**config.mk**
```make
export PLATFORM = asap7
export DESIGN_NAME = exe_div_unit_flat
export DESIGN_NICKNAME = d
export VERILOG_FILES = /design/src/rtl/exe_pkg.sv /design/src/rtl/exe_div_unit_if.sv /design/src/rtl/exe_div_unit_div_step.sv /design/src/rtl/exe_div_unit.sv /design/src/flat_wrapper.sv
export SDC_FILE = /design/constraint.sdc
export NUM_CORES = 1
export LEC_CHECK = 0
export ABC_AREA = 1
export BUFFER_PORTS_ARGS = -buffer_cell BUFx2_ASAP7_75t_R
export CORE_ASPECT_RATIO = 1.2
export CORE_MARGIN = 1.5
export CORE_UTILIZATION = 50
export CORNER = WC
export CTS_BUF_LIST = BUFx16f_ASAP7_75t_R
export CTS_CLUSTER_SIZE = 25
export DETAILED_ROUTE_END_ITERATION = 12
export GPL_TIMING_DRIVEN = 0
export PLACE_DENSITY = 0.71
export SLEW_MARGIN = 10
export SYNTH_ARGS = -nofsm -noshare
export SYNTH_HDL_FRONTEND = slang
export SYNTH_SLANG_ARGS = --single-unit
```
**constraint.sdc**
```tcl
# times in ps, capacitances in fF
create_clock -name clk -period 960 [get_ports clk]
set_input_delay 192 -clock clk [delete_from_list [all_inputs] [get_ports clk]]
set_output_delay 192 -clock clk [all_outputs]
set_load 0.5 [all_outputs]
```
**src/rtl/exe_pkg.sv**
```systemverilog
// Shared types and constants for the EXE-stage iterative divider.
// Optional feature macro used by the divider: EXE_DIV_SIGNED_EN.
package exe_pkg;

  localparam int DIV_W     = 32;
  localparam int DIV_TAG_W = 4;

  // Quotient returned for a zero divisor.
  localparam logic [DIV_W-1:0] DIV_ZERO_Q = '1;

  typedef enum logic [1:0] {
    DIV_IDLE = 2'd0,
    DIV_RUN  = 2'd1,
    DIV_DONE = 2'd2
  } div_state_t;

endpackage

```
**src/rtl/exe_div_unit_if.sv**
```systemverilog
// Request/result bundle between the ID/EXE register, hazard logic and the divider.
//
// Handshake: start is a request that the divider accepts on a rising edge only
// when it is idle or presenting a result (busy low); while busy is high start is
// ignored, so upstream must stall on busy. done is a one-cycle strobe with no
// back-pressure; quotient/remainder/rd_out/div_by_zero stay valid after it
// until the next completed operation. flush aborts unconditionally.
interface exe_div_unit_if
  import exe_pkg::*;
#(
  parameter int WIDTH = DIV_W,
  parameter int TAG_W = DIV_TAG_W
) ();

  logic             start;
  logic             flush;
  logic             is_signed;
  logic [WIDTH-1:0] dividend;
  logic [WIDTH-1:0] divisor;
  logic [TAG_W-1:0] rd_in;
  logic             busy;
  logic [TAG_W-1:0] busy_rd;
  logic             done;
  logic [WIDTH-1:0] quotient;
  logic [WIDTH-1:0] remainder;
  logic [TAG_W-1:0] rd_out;
  logic             div_by_zero;

  modport master (
    output start, flush, is_signed, dividend, divisor, rd_in,
    input  busy, busy_rd, done, quotient, remainder, rd_out, div_by_zero
  );

  modport slave (
    input  start, flush, is_signed, dividend, divisor, rd_in,
    output busy, busy_rd, done, quotient, remainder, rd_out, div_by_zero
  );

endinterface

```
**src/rtl/exe_div_unit_div_step.sv**
```systemverilog
// One restoring-division iteration: shift the next dividend bit into the
// partial remainder, trial-subtract the divisor and keep the difference only
// when it does not go negative. The trial subtract is one bit wider than the
// operands so its top bit is the borrow.
module div_step #(
  parameter int WIDTH = 32
) (
  input  logic [WIDTH-1:0] rem_i,
  input  logic [WIDTH-1:0] quo_i,
  input  logic [WIDTH-1:0] dvs_i,
  output logic [WIDTH-1:0] rem_o,
  output logic [WIDTH-1:0] quo_o
);

  logic [WIDTH:0] shifted;
  logic [WIDTH:0] diff;

  // Trial subtract and restore decision.
  always_comb begin
    shifted = {rem_i, quo_i[WIDTH-1]};
    diff    = shifted - {1'b0, dvs_i};
    if (diff[WIDTH]) begin
      rem_o = shifted[WIDTH-1:0];
      quo_o = {quo_i[WIDTH-2:0], 1'b0};
    end else begin
      rem_o = diff[WIDTH-1:0];
      quo_o = {quo_i[WIDTH-2:0], 1'b1};
    end
  end

endmodule

```
**src/rtl/exe_div_unit.sv**
```systemverilog
// EXE-stage iterative radix-2 restoring divider: one quotient bit per cycle,
// MSB first. Holds the destination tag while busy for RAW hazard stalls.
// Optional macro EXE_DIV_SIGNED_EN: honour is_signed (magnitudes are divided,
// then the quotient/remainder signs are fixed up); without it every operation
// is unsigned and no negation logic exists.
module exe_div_unit
  import exe_pkg::*;
#(
  parameter int WIDTH = DIV_W,
  parameter int TAG_W = DIV_TAG_W
) (
  input  logic           clk,
  input  logic           rst_n,
  exe_div_unit_if.slave  bus,
  output div_state_t     dbg_state_o
);

  localparam int               CNT_W    = $clog2(WIDTH);
  localparam logic [CNT_W-1:0] CNT_LAST = CNT_W'(WIDTH - 1);

  div_state_t       state_q, state_d;
  logic [CNT_W-1:0] cnt_q;
  logic [WIDTH-1:0] rem_q, quo_q, dvs_q;
  logic [TAG_W-1:0] tag_q;
  logic             dbz_q;
  logic [WIDTH-1:0] quotient_q, remainder_q;
  logic [TAG_W-1:0] rd_out_q;
  logic             dbz_out_q;

  logic             accept, iterate, last;
  logic             dbz_in;
  logic [WIDTH-1:0] abs_a, abs_b;
  logic [WIDTH-1:0] step_rem, step_quo;
  logic [WIDTH-1:0] q_fin, r_fin;

  assign dbz_in = (bus.divisor == '0);

`ifdef EXE_DIV_SIGNED_EN
  logic neg_q_q, neg_r_q;
  logic neg_a_in, neg_b_in;

  // Operand magnitudes; the remainder follows the dividend's sign, the
  // quotient is negated when operand signs differ.
  always_comb begin
    neg_a_in = bus.is_signed & bus.dividend[WIDTH-1];
    neg_b_in = bus.is_signed & bus.divisor[WIDTH-1];
    abs_a    = neg_a_in ? (~bus.dividend + 1'b1) : bus.dividend;
    abs_b    = neg_b_in ? (~bus.divisor + 1'b1) : bus.divisor;
  end

  // Sign fix-up flags captured with the operands.
  always_ff @(posedge clk or negedge rst_n) begin
    if (!rst_n) begin
      neg_q_q <= 1'b0;
      neg_r_q <= 1'b0;
    end else if (accept) begin
      neg_q_q <= neg_a_in ^ neg_b_in;
      neg_r_q <= neg_a_in;
    end
  end

  // Final result with sign fix-up applied to the last iteration's output.
  always_comb begin
    q_fin = neg_q_q ? (~step_quo + 1'b1) : step_quo;
    r_fin = neg_r_q ? (~step_rem + 1'b1) : step_rem;
  end
`else
  assign abs_a = bus.dividend;
  assign abs_b = bus.divisor;
  assign q_fin = step_quo;
  assign r_fin = step_rem;
`endif

  div_step #(.WIDTH(WIDTH)) u_step (
    .rem_i (rem_q),
    .quo_i (quo_q),
    .dvs_i (dvs_q),
    .rem_o (step_rem),
    .quo_o (step_quo)
  );

  // Next state and per-cycle control; flush overrides everything.
  always_comb begin
    state_d = state_q;
    accept  = 1'b0;
    iterate = 1'b0;
    last    = 1'b0;
    case (state_q)
      DIV_IDLE: begin
        if (bus.start) begin
          accept  = 1'b1;
          state_d = DIV_RUN;
        end
      end
      DIV_RUN: begin
        if (dbz_q || (cnt_q == '0)) begin
          last    = 1'b1;
          state_d = DIV_DONE;
        end else begin
          iterate = 1'b1;
        end
      end
      DIV_DONE: begin
        if (bus.start) begin
          accept  = 1'b1;
          state_d = DIV_RUN;
        end else begin
          state_d = DIV_IDLE;
        end
      end
      default: state_d = DIV_IDLE;
    endcase
    if (bus.flush) begin
      state_d = DIV_IDLE;
      accept  = 1'b0;
      iterate = 1'b0;
      last    = 1'b0;
    end
  end

  // State register.
  always_ff @(posedge clk or negedge rst_n) begin
    if (!rst_n) state_q <= DIV_IDLE;
    else        state_q <= state_d;
  end

  // Operand latch on accept, then one shift/subtract per cycle. For a zero
  // divisor the raw dividend is parked in quo_q so it can be returned as the
  // remainder.
  always_ff @(posedge clk or negedge rst_n) begin
    if (!rst_n) begin
      cnt_q <= '0;
      rem_q <= '0;
      quo_q <= '0;
      dvs_q <= '0;
      tag_q <= '0;
      dbz_q <= 1'b0;
    end else if (accept) begin
      cnt_q <= CNT_LAST;
      rem_q <= '0;
      quo_q <= dbz_in ? bus.dividend : abs_a;
      dvs_q <= abs_b;
      tag_q <= bus.rd_in;
      dbz_q <= dbz_in;
    end else if (iterate) begin
      cnt_q <= cnt_q - 1'b1;
      rem_q <= step_rem;
      quo_q <= step_quo;
    end
  end

  // Result registers, written only on the completing edge.
  always_ff @(posedge clk or negedge rst_n) begin
    if (!rst_n) begin
      quotient_q  <= '0;
      remainder_q <= '0;
      rd_out_q    <= '0;
      dbz_out_q   <= 1'b0;
    end else if (last) begin
      quotient_q  <= dbz_q ? WIDTH'(DIV_ZERO_Q) : q_fin;
      remainder_q <= dbz_q ? quo_q : r_fin;
      rd_out_q    <= tag_q;
      dbz_out_q   <= dbz_q;
    end
  end

  assign bus.busy        = (state_q == DIV_RUN);
  assign bus.busy_rd     = (state_q == DIV_RUN) ? tag_q : '0;
  assign bus.done        = (state_q == DIV_DONE);
  assign bus.quotient    = quotient_q;
  assign bus.remainder   = remainder_q;
  assign bus.rd_out      = rd_out_q;
  assign bus.div_by_zero = dbz_out_q;
  assign dbg_state_o     = state_q;

endmodule

```
**src/flat_wrapper.sv**
```systemverilog
// flat-port wrapper written by rule: the top's interface ports become plain ports
module exe_div_unit_flat import exe_pkg::*;
#(
  parameter int WIDTH = DIV_W,
  parameter int TAG_W = DIV_TAG_W
)
  (clk, rst_n, dbg_state_o, bus_start, bus_flush, bus_is_signed, bus_dividend, bus_divisor, bus_rd_in, bus_busy, bus_busy_rd, bus_done, bus_quotient, bus_remainder, bus_rd_out, bus_div_by_zero);
  exe_div_unit_if #(.WIDTH(WIDTH), .TAG_W(TAG_W)) bus_i ();
  input  logic clk;
  input  logic rst_n;
  output div_state_t dbg_state_o;
  input wire logic [$bits(bus_i.start)-1:0] bus_start;
  input wire logic [$bits(bus_i.flush)-1:0] bus_flush;
  input wire logic [$bits(bus_i.is_signed)-1:0] bus_is_signed;
  input wire logic [$bits(bus_i.dividend)-1:0] bus_dividend;
  input wire logic [$bits(bus_i.divisor)-1:0] bus_divisor;
  input wire logic [$bits(bus_i.rd_in)-1:0] bus_rd_in;
  output wire logic [$bits(bus_i.busy)-1:0] bus_busy;
  output wire logic [$bits(bus_i.busy_rd)-1:0] bus_busy_rd;
  output wire logic [$bits(bus_i.done)-1:0] bus_done;
  output wire logic [$bits(bus_i.quotient)-1:0] bus_quotient;
  output wire logic [$bits(bus_i.remainder)-1:0] bus_remainder;
  output wire logic [$bits(bus_i.rd_out)-1:0] bus_rd_out;
  output wire logic [$bits(bus_i.div_by_zero)-1:0] bus_div_by_zero;
  assign bus_i.start = bus_start;
  assign bus_i.flush = bus_flush;
  assign bus_i.is_signed = bus_is_signed;
  assign bus_i.dividend = bus_dividend;
  assign bus_i.divisor = bus_divisor;
  assign bus_i.rd_in = bus_rd_in;
  assign bus_busy = bus_i.busy;
  assign bus_busy_rd = bus_i.busy_rd;
  assign bus_done = bus_i.done;
  assign bus_quotient = bus_i.quotient;
  assign bus_remainder = bus_i.remainder;
  assign bus_rd_out = bus_i.rd_out;
  assign bus_div_by_zero = bus_i.div_by_zero;
  exe_div_unit #(.WIDTH(WIDTH), .TAG_W(TAG_W)) u_core (.clk(clk), .rst_n(rst_n), .bus(bus_i), .dbg_state_o(dbg_state_o));
endmodule
```
* Yosys cells after proc, flatten, opt, wreduce, memory -nomap -nowiden
Cells that the tools add are included.
** Word-level totals
- Output and inout port bits :: 77
- Input port bits :: 73
- Register bits :: 177
** Operators by class
- Multiplexer cells :: 25
- $add $sub $neg :: 2
- Reductions and logical operators :: 7
- Equality and inequality tests :: 4
** Operators by type and width (count)
- $mux W32 :: 7
- $sub A33 B32 Y33 :: 1
- $logic_not A32 Y1 :: 1
- $mux W1 :: 11
- $mux W5 :: 2
- $mux W2 :: 3
- $pmux W2 S3 :: 1
- $logic_not A5 Y1 :: 1
- $sub A5 B1 Y5 const B :: 1
- $mux W4 :: 1
- $ne A3 B2 Y1 const B :: 1
- $ne A3 B3 Y1 const B :: 1
- $eq A2 B1 Y1 const B :: 1
- $eq A2 B2 Y1 const B :: 1
- $logic_not A2 Y1 :: 1
- $reduce_and A2 Y1 :: 1
- $reduce_bool A2 Y1 :: 1
- $reduce_or A2 Y1 :: 1
- $logic_or A1 B1 Y1 :: 1

* Logic depth before layout (Yosys ltp)
Gate-level depths: netlist (run 1).
- Depth in word-level cells :: 7
- Gate-level depth with buffers :: 14

* Cells and area by module
A second synthesis (run 1) with hierarchy kept.
** Unflattened totals
- Cell total of the unflattened synthesis :: 1637
- Area, all modules :: 197.515 sq um
** Modules (own cells, without submodules)
- exe_div_unit :: instances 1, area an instance 137.796 sq um, cells an instance 1041
- div_step :: instances 1, area an instance 59.720 sq um, cells an instance 596

* Worst setup path before layout (run 1)
Ideal clock, no wire load.
- Kind :: flip-flop to flip-flop
- From :: reg u_core.quo_q[31]
- To :: reg u_core.remainder_q[10] (netlist: u_core.bus.remainder[10])
- Slack :: 373.4 ps
- Stages on the path, launching flop included :: 15
- Clock period less this slack :: 586.6 ps
- Setup time :: 36.6 ps
- Data arrival time :: 550.0 ps
- Path buffers :: 2
- Cells stage by stage :: DFFASRHQNx1 INVx1 NOR2x1 FAx1 NAND2x1 AOI21x1 NAND2x2 AOI21x1 OAI21x1 AND3x1 BUFx3 BUFx5 OAI21x1 AOI21x1 OAI21x1
** Between the ends
- Cells in the longest elaborated chain, start to end :: 3
** Ends and longest elaborated chain
- start: declaration :: line exe_div_unit.sv:23 : logic [WIDTH-1:0] rem_q, quo_q, dvs_q;
- start signal: assignment :: line exe_div_unit.sv:141 : quo_q <= dbz_in ? bus.dividend : abs_a;
- start signal: assignment :: line exe_div_unit.sv:148 : quo_q <= step_quo;
- $sub A33 B32 Y33 :: line exe_div_unit_div_step.sv:21 : diff = shifted - {1'b0, dvs_i};
- $mux W32 :: line exe_div_unit_div_step.sv:22 : if (diff[WIDTH]) begin
- $mux W32 :: line exe_div_unit.sv:161 : remainder_q <= dbz_q ? quo_q : r_fin;
- end signal: assignment :: line exe_div_unit.sv:161
- end: declaration :: line exe_div_unit.sv:26 : logic [WIDTH-1:0] quotient_q, remainder_q;
Every way passes these cells.
A chain may end at the register's enable or synchronous reset.

* Worst setup path after layout (run 1)
- From :: reg u_core.quo_q[31]
- To :: reg u_core.remainder_q[7] (netlist: u_core.bus.remainder[7])
Same word-level chain as after synthesis.

==> results of run 1 <==
-- cell usage in the layout (no fill, tap or decap), types with 6 or more instances in the layout --
cell type,count
OR3x1,14
AO21x1,153
XNOR2x2,23
BUFx2,197
AOI21x1,84
XOR2x2,44
NAND2x2,33
NAND2x1,120
AND2x2,47
DFFASRHQNx1,177
TIEHIx1,177
AND3x1,18
NOR2x1,105
BUFx16f,19
NOR2x2,6
OR4x1,8
INVx1,211
AO221x1,27
INVx2,8
OA21x2,35
OAI21x1,147
-- cell families after synthesis --
group | share of synthesized area
simple gates | 0.1926
fa+ha+maj | 0.004847
flops | 0.3780
compound gates | 0.2748
buf+inv | 0.08691
other cells | 0.0002464
xor+xnor | 0.06252
-- per-stage QoR --
step	hold WS (ps)	total power, W	cells
global route	84.25	0.001213	1852
global placement	80.72	0.0009878	1818
finish	82.26	0.001168	1852
floorplan	78.30	0.0008804	1520
CTS	81.96	0.001171	1852
detailed placement	82.08	0.0009927	1821
-- registers in the layout (all words and copies together) (netlist names) --
name / count
u_core.quo_q: 32
u_core.bus.div_by_zero: 1
u_core.bus.remainder: 32
u_core.dvs_q: 32
u_core.bus.rd_out: 4
u_core.cnt_q: 5
u_core.bus.quotient: 32
u_core.dbz_q: 1
u_core.rem_q: 32
u_core.tag_q: 4
u_core.dbg_state_o: 2
-- path summary, 6_finish.rpt --
check	to	cells past startpoint	slack, ps	from
worst min register to register	u_core.cnt_q[4]	1	82	u_core.cnt_q[4]
worst min-delay path	u_core.cnt_q[4]	1	82	u_core.cnt_q[4]
worst max register to register	u_core.bus.remainder[7]	14	289	u_core.quo_q[31]
worst max-delay path	u_core.bus.remainder[7]	14	289	u_core.quo_q[31]
max in group asynchronous	u_core.rem_q[6]	2	704	rst_n
min in group asynchronous	u_core.bus.quotient[24]	1	109	rst_n
-- worst reg2reg max path: stages (launching register included) --
cell and delay (ps):
DFFASRHQNx1 113, INVx1 36, NOR2x1 36, FAx1 69
NAND2x1 29, AOI21x1 41, NAND2x2 24, AOI21x1 33
OAI21x1 37, NAND3x1 43, NAND2x2 44, BUFx12f 48
NAND2x2 37, AOI21x1 23, OAI21x1 21
-- report_power, final --
group	switching [W]	internal, W
logic	0.000423	0.000302
clock network	0.0000744	0.000100
registers	0.0000487	0.000217
-- metal layers --
metal  track usage  up-vias  wire, um
M1               -     4847         -
M2          0.2295     7327      1477
M3          0.2318      704      2192
M4         0.03529      102       433
M5         0.02402        0       108
M6               0        0         0
M7               0        -         0
-- cell type report --
type                       count  area, um2
tie                          177      7.742
clock buffer                  17      5.453
tap                          150      4.374
inverter                     215      9.521
buffer                        64      5.905
timing repair buffer         151      11.97
fill                        1890      139.4
sequential                   177      67.10
multi-input combinational    887      94.92
clock inverter                14      1.371
==> impl_metrics.toml, run 1 <==
[die]
rows = 75
die_w_um = 20.20
ios = 150
die_y_um = 23.64
die_area_um2 = 477.4
start_util = 0.5104
core_um2 = 347.7

[clock_tree]
root_buffer = "BUFx16f"
clock_sinks = 177
cts.clk_slew.worst_paths_ps = 20
postCtsResizedCells = 0
cts_buffers = 17
clk_path_buf_depth = 2
cts_max_level = 4
post-cts-setup-buffer-count = 0
clk_latency_ps = 87
postCtsHoldBufs = 0
cts_tree = "built"

[critical_path]
crit_family = "simple AND/OR/NAND/NOR gates"
cp-start-kind = "flip-flop"
worstPathArrival_ps = 721
slowest_delay_ps = 113
crit_chain = "INVx1 -> NOR2x1 -> FAx1 -> NAND2x1 -> AOI21x1 -> NAND2x2 -> AOI21x1 -> OAI21x1 -> NAND3x1 -> NAND2x2 -> BUFx12f -> NAND2x2 -> AOI21x1 -> OAI21x1"
crit_type = "flip-flop to flip-flop"
crit_fanout = 10
required_ps = 1010
cp_num_buf_inv = 2
crit_slowest_cell = "DFFASRHQNx1"
worstSetupEndpointType = "flip-flop"

[logic_synthesis]
avgSynthCellArea_um2 = 0.1321
async_flop_share = 1.000
synth_cells = 1344
ys_warn_count = 1
synthesis.area_um2 = 177.5
synth.distinct_cells = 38
yosysSeqAreaShare = 0.3780
yosys-top-cells-area = "DFFASRHQNx1, OAI21x1, AO21x1, NAND2x1, AOI21x1"
synthFlopType = "DFFASRHQNx1"
ys_seq_elements = 177
yosys.area.top_type = "DFFASRHQNx1"
netlist.area_leader.share = 0.3780
synthTopCellsByCount = "INVx1, DFFASRHQNx1, AO21x1, OAI21x1, NAND2x1"
synthMostInstantiatedCell = "INVx1"

[routing]
final_antenna_net_count = 0
wl_per_cell_um = 2.274
detail_route.iter0.violations = 211
drt_pass1_iterations = 4
vias = 12980
finalWirelength_um = 4212
via_per_inst = 7.009
route.detailed.drc = 0

[grt]
grt_pass1_vias = 12020
grt_start_max_net_pins = 65
grt_use_total = 0.1072
grt_overflow_total = 0
grt_first_pass_wirelength_um = 6468

[timing]
finalSetupViolCount = 0
worst_slew_pin_slew_ps = 125.7
rsz0062_at_grt = "false"
max_freq_ghz = 1.490
min_period_ps = 671.2
setup_ws_ps = 288.8
finalSetupTns_ps = 0
skew_ps = 9.778
hold_violations = 0
slew_headroom = 0.6071
timing.final.crit_share = 0.6991
slew_viol_final = 0

[status]
status = "complete, no violations"

[finish]
diodes = 0
postLayoutCoreUtil = 0.5992
drive_gt1_frac = 0.2626
finalInstanceArea_um2 = 208.3
area_delta_synth_final_pct = 17.39
nNetsFinal = 1764

[power]
ir_drop_uv = 2297
p_leak_nw = 2119
powerDensity_nw_per_um2 = 5608

[place]
io_buffers = 148
dp_hpwl_um = 3459
place_ws_ps = 291.6
gp_congestion = 0.6075
place_area_um2 = 201.5

[flow_run]
maxCapViolCount = 0

[min_path]
hp-class = "flip-flop to flip-flop"
Power figures use the tool's default switching activity.
==> inputs of run 2 (changes only) <==
==> constraint.sdc (replaced) <==
# times in ps, capacitances in fF
create_clock -name clk -period 674 [get_ports clk]
set_input_delay 134.8 -clock clk [delete_from_list [all_inputs] [get_ports clk]]
set_output_delay 134.8 -clock clk [all_outputs]
set_load 0.5 [all_outputs]
==> impl_metrics.toml, run 2 (same netlist as run 1, synthesis figures left out) <==
[status]
status = "complete, no violations"

[die]
rows = 75
die_y_um = 23.64
die_w_um = 20.20
core_um2 = 347.7
start_util = 0.5104
ios = 150
die_area_um2 = 477.4

[critical_path]
required_ps = 723
worstSetupEndpointType = "flip-flop"
worstPathArrival_ps = 708
crit_slowest_cell = "DFFASRHQNx1"
critPathLaunch = "u_core.quo_q[31]"
r2r_start = "u_core.quo_q[31]"
crit_chain = "INVx1 -> NOR2x1 -> FAx1 -> NAND2x1 -> AOI21x1 -> NAND2x2 -> AOI21x1 -> OAI21x1 -> AND3x1 -> BUFx3 -> BUFx5 -> OAI21x1 -> AOI21x1 -> OAI21x1"
worst-r2r-setup-slack_ps = 15
slowest_delay_ps = 107
rr_endpoint = "u_core.bus.remainder[12]"
critPathCapture = "u_core.bus.remainder[12]"
r2r_cells = 14
crit_fanout = 10
crit_type = "flip-flop to flip-flop"
cp-start-kind = "flip-flop"

[timing]
min_period_ps = 658.9
skew_ps = 9.940
holdWs_ps = 51.55
slew_headroom = 0.5965
worst_slew_pin_slew_ps = 129.1
slew_viol_final = 0
max_freq_ghz = 1.518
timing.final.crit_share = 0.9777
finalSetupTns_ps = 0
finalSetupViolCount = 0
hold_violations = 0

[routing]
vias = 12940
detail_route.iter0.violations = 192
route.detailed.drc = 0
wl_per_cell_um = 2.265
finalWirelength_um = 4204
drt_pass1_iterations = 3
final_antenna_net_count = 0
via_per_inst = 6.971

[clock_tree]
clock_sinks = 177
clk_path_buf_depth = 2
post-cts-setup-buffer-count = 0
cts.clk_slew.worst_paths_ps = 19
cts_tree = "built"
postCtsHoldBufs = 0
cts_max_level = 4
root_buffer = "BUFx16f"
cts_buffers = 17
clk_latency_ps = 88
postCtsResizedCells = 0

[place]
gp_congestion = 0.6075
dp_hpwl_um = 3459
io_buffers = 148

[flow_run]
maxCapViolCount = 0

[grt]
grt_overflow_total = 0
top_usage_layer = "M3"
grt_start_max_net_pins = 65
m2_usage = 0.2295
grt_use_total = 0.1072
grtUsagem4 = 0.03529
use_m3 = 0.2318
grt_first_pass_wirelength_um = 6468
grt_pass1_vias = 12020

[power]
clkPwrFrac = 0.149
combinationalPowerShare = 0.623
p_sw_w = 0.0007783
powerDensity_nw_per_um2 = 7987
p_int_w = 0.0008860
ir_drop_uv = 3241
power_frac_seq = 0.228
sw_frac_of_total = 0.4670
p_leak_nw = 2124

[min_path]
hp-class = "primary input to async pin"

[finish]
final_cell_mix = "INVx1, BUFx2, DFFASRHQNx1, TIEHIx1, AO21x1"
diodes = 0
final_common_cell = "INVx1"
postLayoutCoreUtil = 0.6000
area_delta_synth_final_pct = 17.56
nNetsFinal = 1768
drive_gt1_frac = 0.2644
## run 2: changes by cell type in the layout (fill, tap and decap cells not counted)
cell   change
BUFx3      +1
BUFx2      +3
## run 2: power by group through the flow
stage          logic (W)  clock network (W)  registers [W]
2_1_floorplan   0.000883                  0       0.000370
3_3_place_gp     0.00102                  0       0.000382
6_report         0.00104           0.000249       0.000379
3_5_place_dp     0.00103                  0       0.000382
5_1_grt          0.00109           0.000259       0.000384
4_1_cts          0.00104           0.000251       0.000379
## run 2: critical path, delay by kind of cell (launching register included)
family	cells	cell delay [ps]
compound gates	6	199
simple gates	4	124
buf+inv	3	120
flops	1	107
fa+ha+maj	1	67
## run 2: cell type report
type,count,area (um2)
Buffer,64,5.905
Clock buffer,17,5.453
Clock inverter,14,1.371
Fill cell,1893,139.1
Inverter,215,9.521
Multi-Input combinational cell,887,94.92
Sequential cell,177,67.10
Tap cell,150,4.374
Tie cell,177,7.742
Timing Repair Buffer,155,12.28
## run 2: worst min path at each step
stage                                   end  slack (ps)  depth (start not counted)
finish              u_core.bus.quotient[24]          52                          1
global route        u_core.bus.quotient[24]          49                          1
CTS                 u_core.bus.quotient[24]          48                          1
detailed placement          u_core.cnt_q[4]          82                          1
global placement            u_core.cnt_q[4]          81                          1
floorplan                   u_core.cnt_q[4]          78                          1
## run 2: layer usage
metal | part of all wire | wire length (um)
M5 | 0.026 | 111
M4 | 0.10 | 441
M6 | 0 | 0
M2 | 0.35 | 1463
M3 | 0.52 | 2187
M7 | 0 | 0
## run 2: stage by stage
step                      instances  power, W  cell area, um2  setup WS [ps]
after detailed placement       1821  0.001413           201.5          16.58
after CTS                      1852  0.001666           208.3          1.611
after global placement         1818  0.001406           200.3         -20.65
after global routing           1856  0.001731           208.7         -3.054
final                          1856  0.001666           208.7          15.06
after floorplan                1520  0.001253           185.2          87.38
==> inputs of run 3 (changes only) <==
--- a/config.mk
+++ b/config.mk
@@ -6,16 +6,17 @@
 export NUM_CORES = 1
 export LEC_CHECK = 0
 export ABC_AREA = 1
+export ABC_CLOCK_PERIOD_IN_PS = 674
 export BUFFER_PORTS_ARGS = -buffer_cell BUFx2_ASAP7_75t_R
 export CORE_ASPECT_RATIO = 1.2
 export CORE_MARGIN = 1.5
-export CORE_UTILIZATION = 50
+export CORE_UTILIZATION = 60
 export CORNER = WC
 export CTS_BUF_LIST = BUFx16f_ASAP7_75t_R
 export CTS_CLUSTER_SIZE = 25
 export DETAILED_ROUTE_END_ITERATION = 12
 export GPL_TIMING_DRIVEN = 0
-export PLACE_DENSITY = 0.71
+export PLACE_DENSITY = 0.83
 export SLEW_MARGIN = 10
 export SYNTH_ARGS = -nofsm -noshare
 export SYNTH_HDL_FRONTEND = slang
==> impl_metrics.toml, run 3 (same netlist as run 1, synthesis figures left out) <==
[place]
io_buffers = 148
place_area_um2 = 201.4
dp_hpwl_um = 3331
gp_congestion = 0.6348

[critical_path]
required_ps = 723
cp-start-kind = "flip-flop"
worstSetupEndpointType = "flip-flop"
crit_fanout = 10
crit_type = "flip-flop to flip-flop"
worstPathArrival_ps = 691

[clock_tree]
root_buffer = "BUFx16f"
cts.clk_slew.worst_paths_ps = 20
postCtsResizedCells = 0
clk_path_buf_depth = 2
clk_latency_ps = 86
clock_sinks = 177
cts_tree = "built"
cts_buffers = 17
cts_max_level = 4

[power]
powerDensity_nw_per_um2 = 8053
total_power_w = 0.001694
ir_drop_uv = 4079
p_leak_nw = 2146

[timing]
finalSetupViolCount = 0
skew_ps = 8.488
slew_headroom = 0.6319
finalSetupTns_ps = 0
timing.final.crit_share = 0.9512
hold_violations = 0
rsz0062_at_grt = "false"
min_period_ps = 641.1
slew_viol_final = 0
worst_slew_pin_slew_ps = 117.8
max_freq_ghz = 1.560

[finish]
finalInstanceArea_um2 = 210.3
final_common_cell = "INVx1"
area_delta_synth_final_pct = 18.52
drive_gt1_frac = 0.2658
final_cell_mix = "INVx1, BUFx2, DFFASRHQNx1, TIEHIx1, AO21x1"
diodes = 0
nNetsFinal = 1769

[die]
ios = 150
start_util = 0.6083
die_y_um = 21.84
die_w_um = 18.70
rows = 69
core_um2 = 291.7
die_area_um2 = 408.4

[routing]
finalWirelength_um = 4106
drt_pass1_iterations = 4
wl_m2_um = 1340
route.detailed.drc = 0
final_antenna_net_count = 0
detail_route.iter0.violations = 270
wl_per_cell_um = 2.224
via_per_inst = 7.125
dr_wl_m3_um = 2207
vias = 13150
m4_length_um = 464

[min_path]
hp-class = "primary input to async pin"

[grt]
grt_pass1_vias = 12170
grt_start_max_net_pins = 55
grt_first_pass_wirelength_um = 6415
grt_use_total = 0.1225
grt_overflow_total = 0

[flow_run]
maxCapViolCount = 0

[status]
status = "complete, no violations"
-- run 3: cell count changes in the layout (fill, tap and decap cells not counted), sizes merged --
| cell | delta |
|---|---|
| INV | -4 |
| CKINVDC | +5 |
| BUF | +1 |
-- run 3: per-layer routing --
metal	vias to the layer above	share of wire	GRT usage
M7	-	0	0
M1	4859	-	-
M2	7265	0.33	0.2696
M5	0	0.023	0.02159
M6	0	0	0
M3	912	0.54	0.2694
M4	117	0.11	0.03340
-- run 3: final timing paths --
check / startpoint / endpoint / slack (ps) / depth (start not counted)
min in group clk: bus_rd_in[2] / u_core.tag_q[2] / 80 / 2
worst min register to register: u_core.dbz_q / u_core.dbz_q / 86 / 1
worst min-delay path: rst_n / u_core.dvs_q[11] / 53 / 1
worst max register to register: u_core.quo_q[31] / u_core.bus.remainder[7] / 33 / 14
max in group asynchronous: rst_n / u_core.bus.quotient[31] / 445 / 3
worst max-delay path: u_core.quo_q[31] / u_core.bus.remainder[7] / 33 / 14
-- run 3: area by class of cell --
| class | instances | area (um2) |
|---|---|---|
| Tap cell | 138 | 4.024 |
| Sequential cell | 177 | 67.10 |
| Clock buffer | 17 | 5.453 |
| Inverter | 215 | 9.521 |
| Multi-Input combinational cell | 887 | 94.92 |
| Tie cell | 177 | 7.742 |
| Timing Repair Buffer | 156 | 12.57 |
| Fill cell | 1412 | 81.40 |
| Clock inverter | 15 | 3.120 |
| Buffer | 64 | 5.905 |
-- run 3: stage by stage --
stage | hold slack (ps) | std cells | setup WS (ps) | utilization
after global placement | 80.73 | 1806 | -23.22 | 0.6855
after CTS | 50.57 | 1841 | 13.54 | 0.7197
after global routing | 48.20 | 1846 | 3.520 | 0.7210
after detailed placement | 84.53 | 1809 | 17.22 | 0.6904
final | 52.53 | 1846 | 32.86 | 0.7210
after floorplan | 78.30 | 1520 | 87.38 | -
-- run 3: critical path: stages (launching register included) --
cell and delay (ps):
DFFASRHQNx1 106, INVx1 34, NOR2x1 34, FAx1 62, NAND2x1 27, AOI21x1 42, NAND2x2 25, AOI21x1 30
OAI21x1 34, NAND3x1 40, NAND2x2 43, BUFx12f 47, NAND2x2 26, AOI21x1 22, OAI21x1 23
-- run 3: power by group --
group	internal, W	switching [W]
Sequential	0.000309	0.0000689
Combinational	0.000433	0.000608
Clock	0.000150	0.000122
-- run 3: what timing repair did --
action,in CTS,in global routing
endpoints found under the hold margin,0,0
setup endpoints to repair,0,55
setup buffers,0,5
hold buffers,0,0
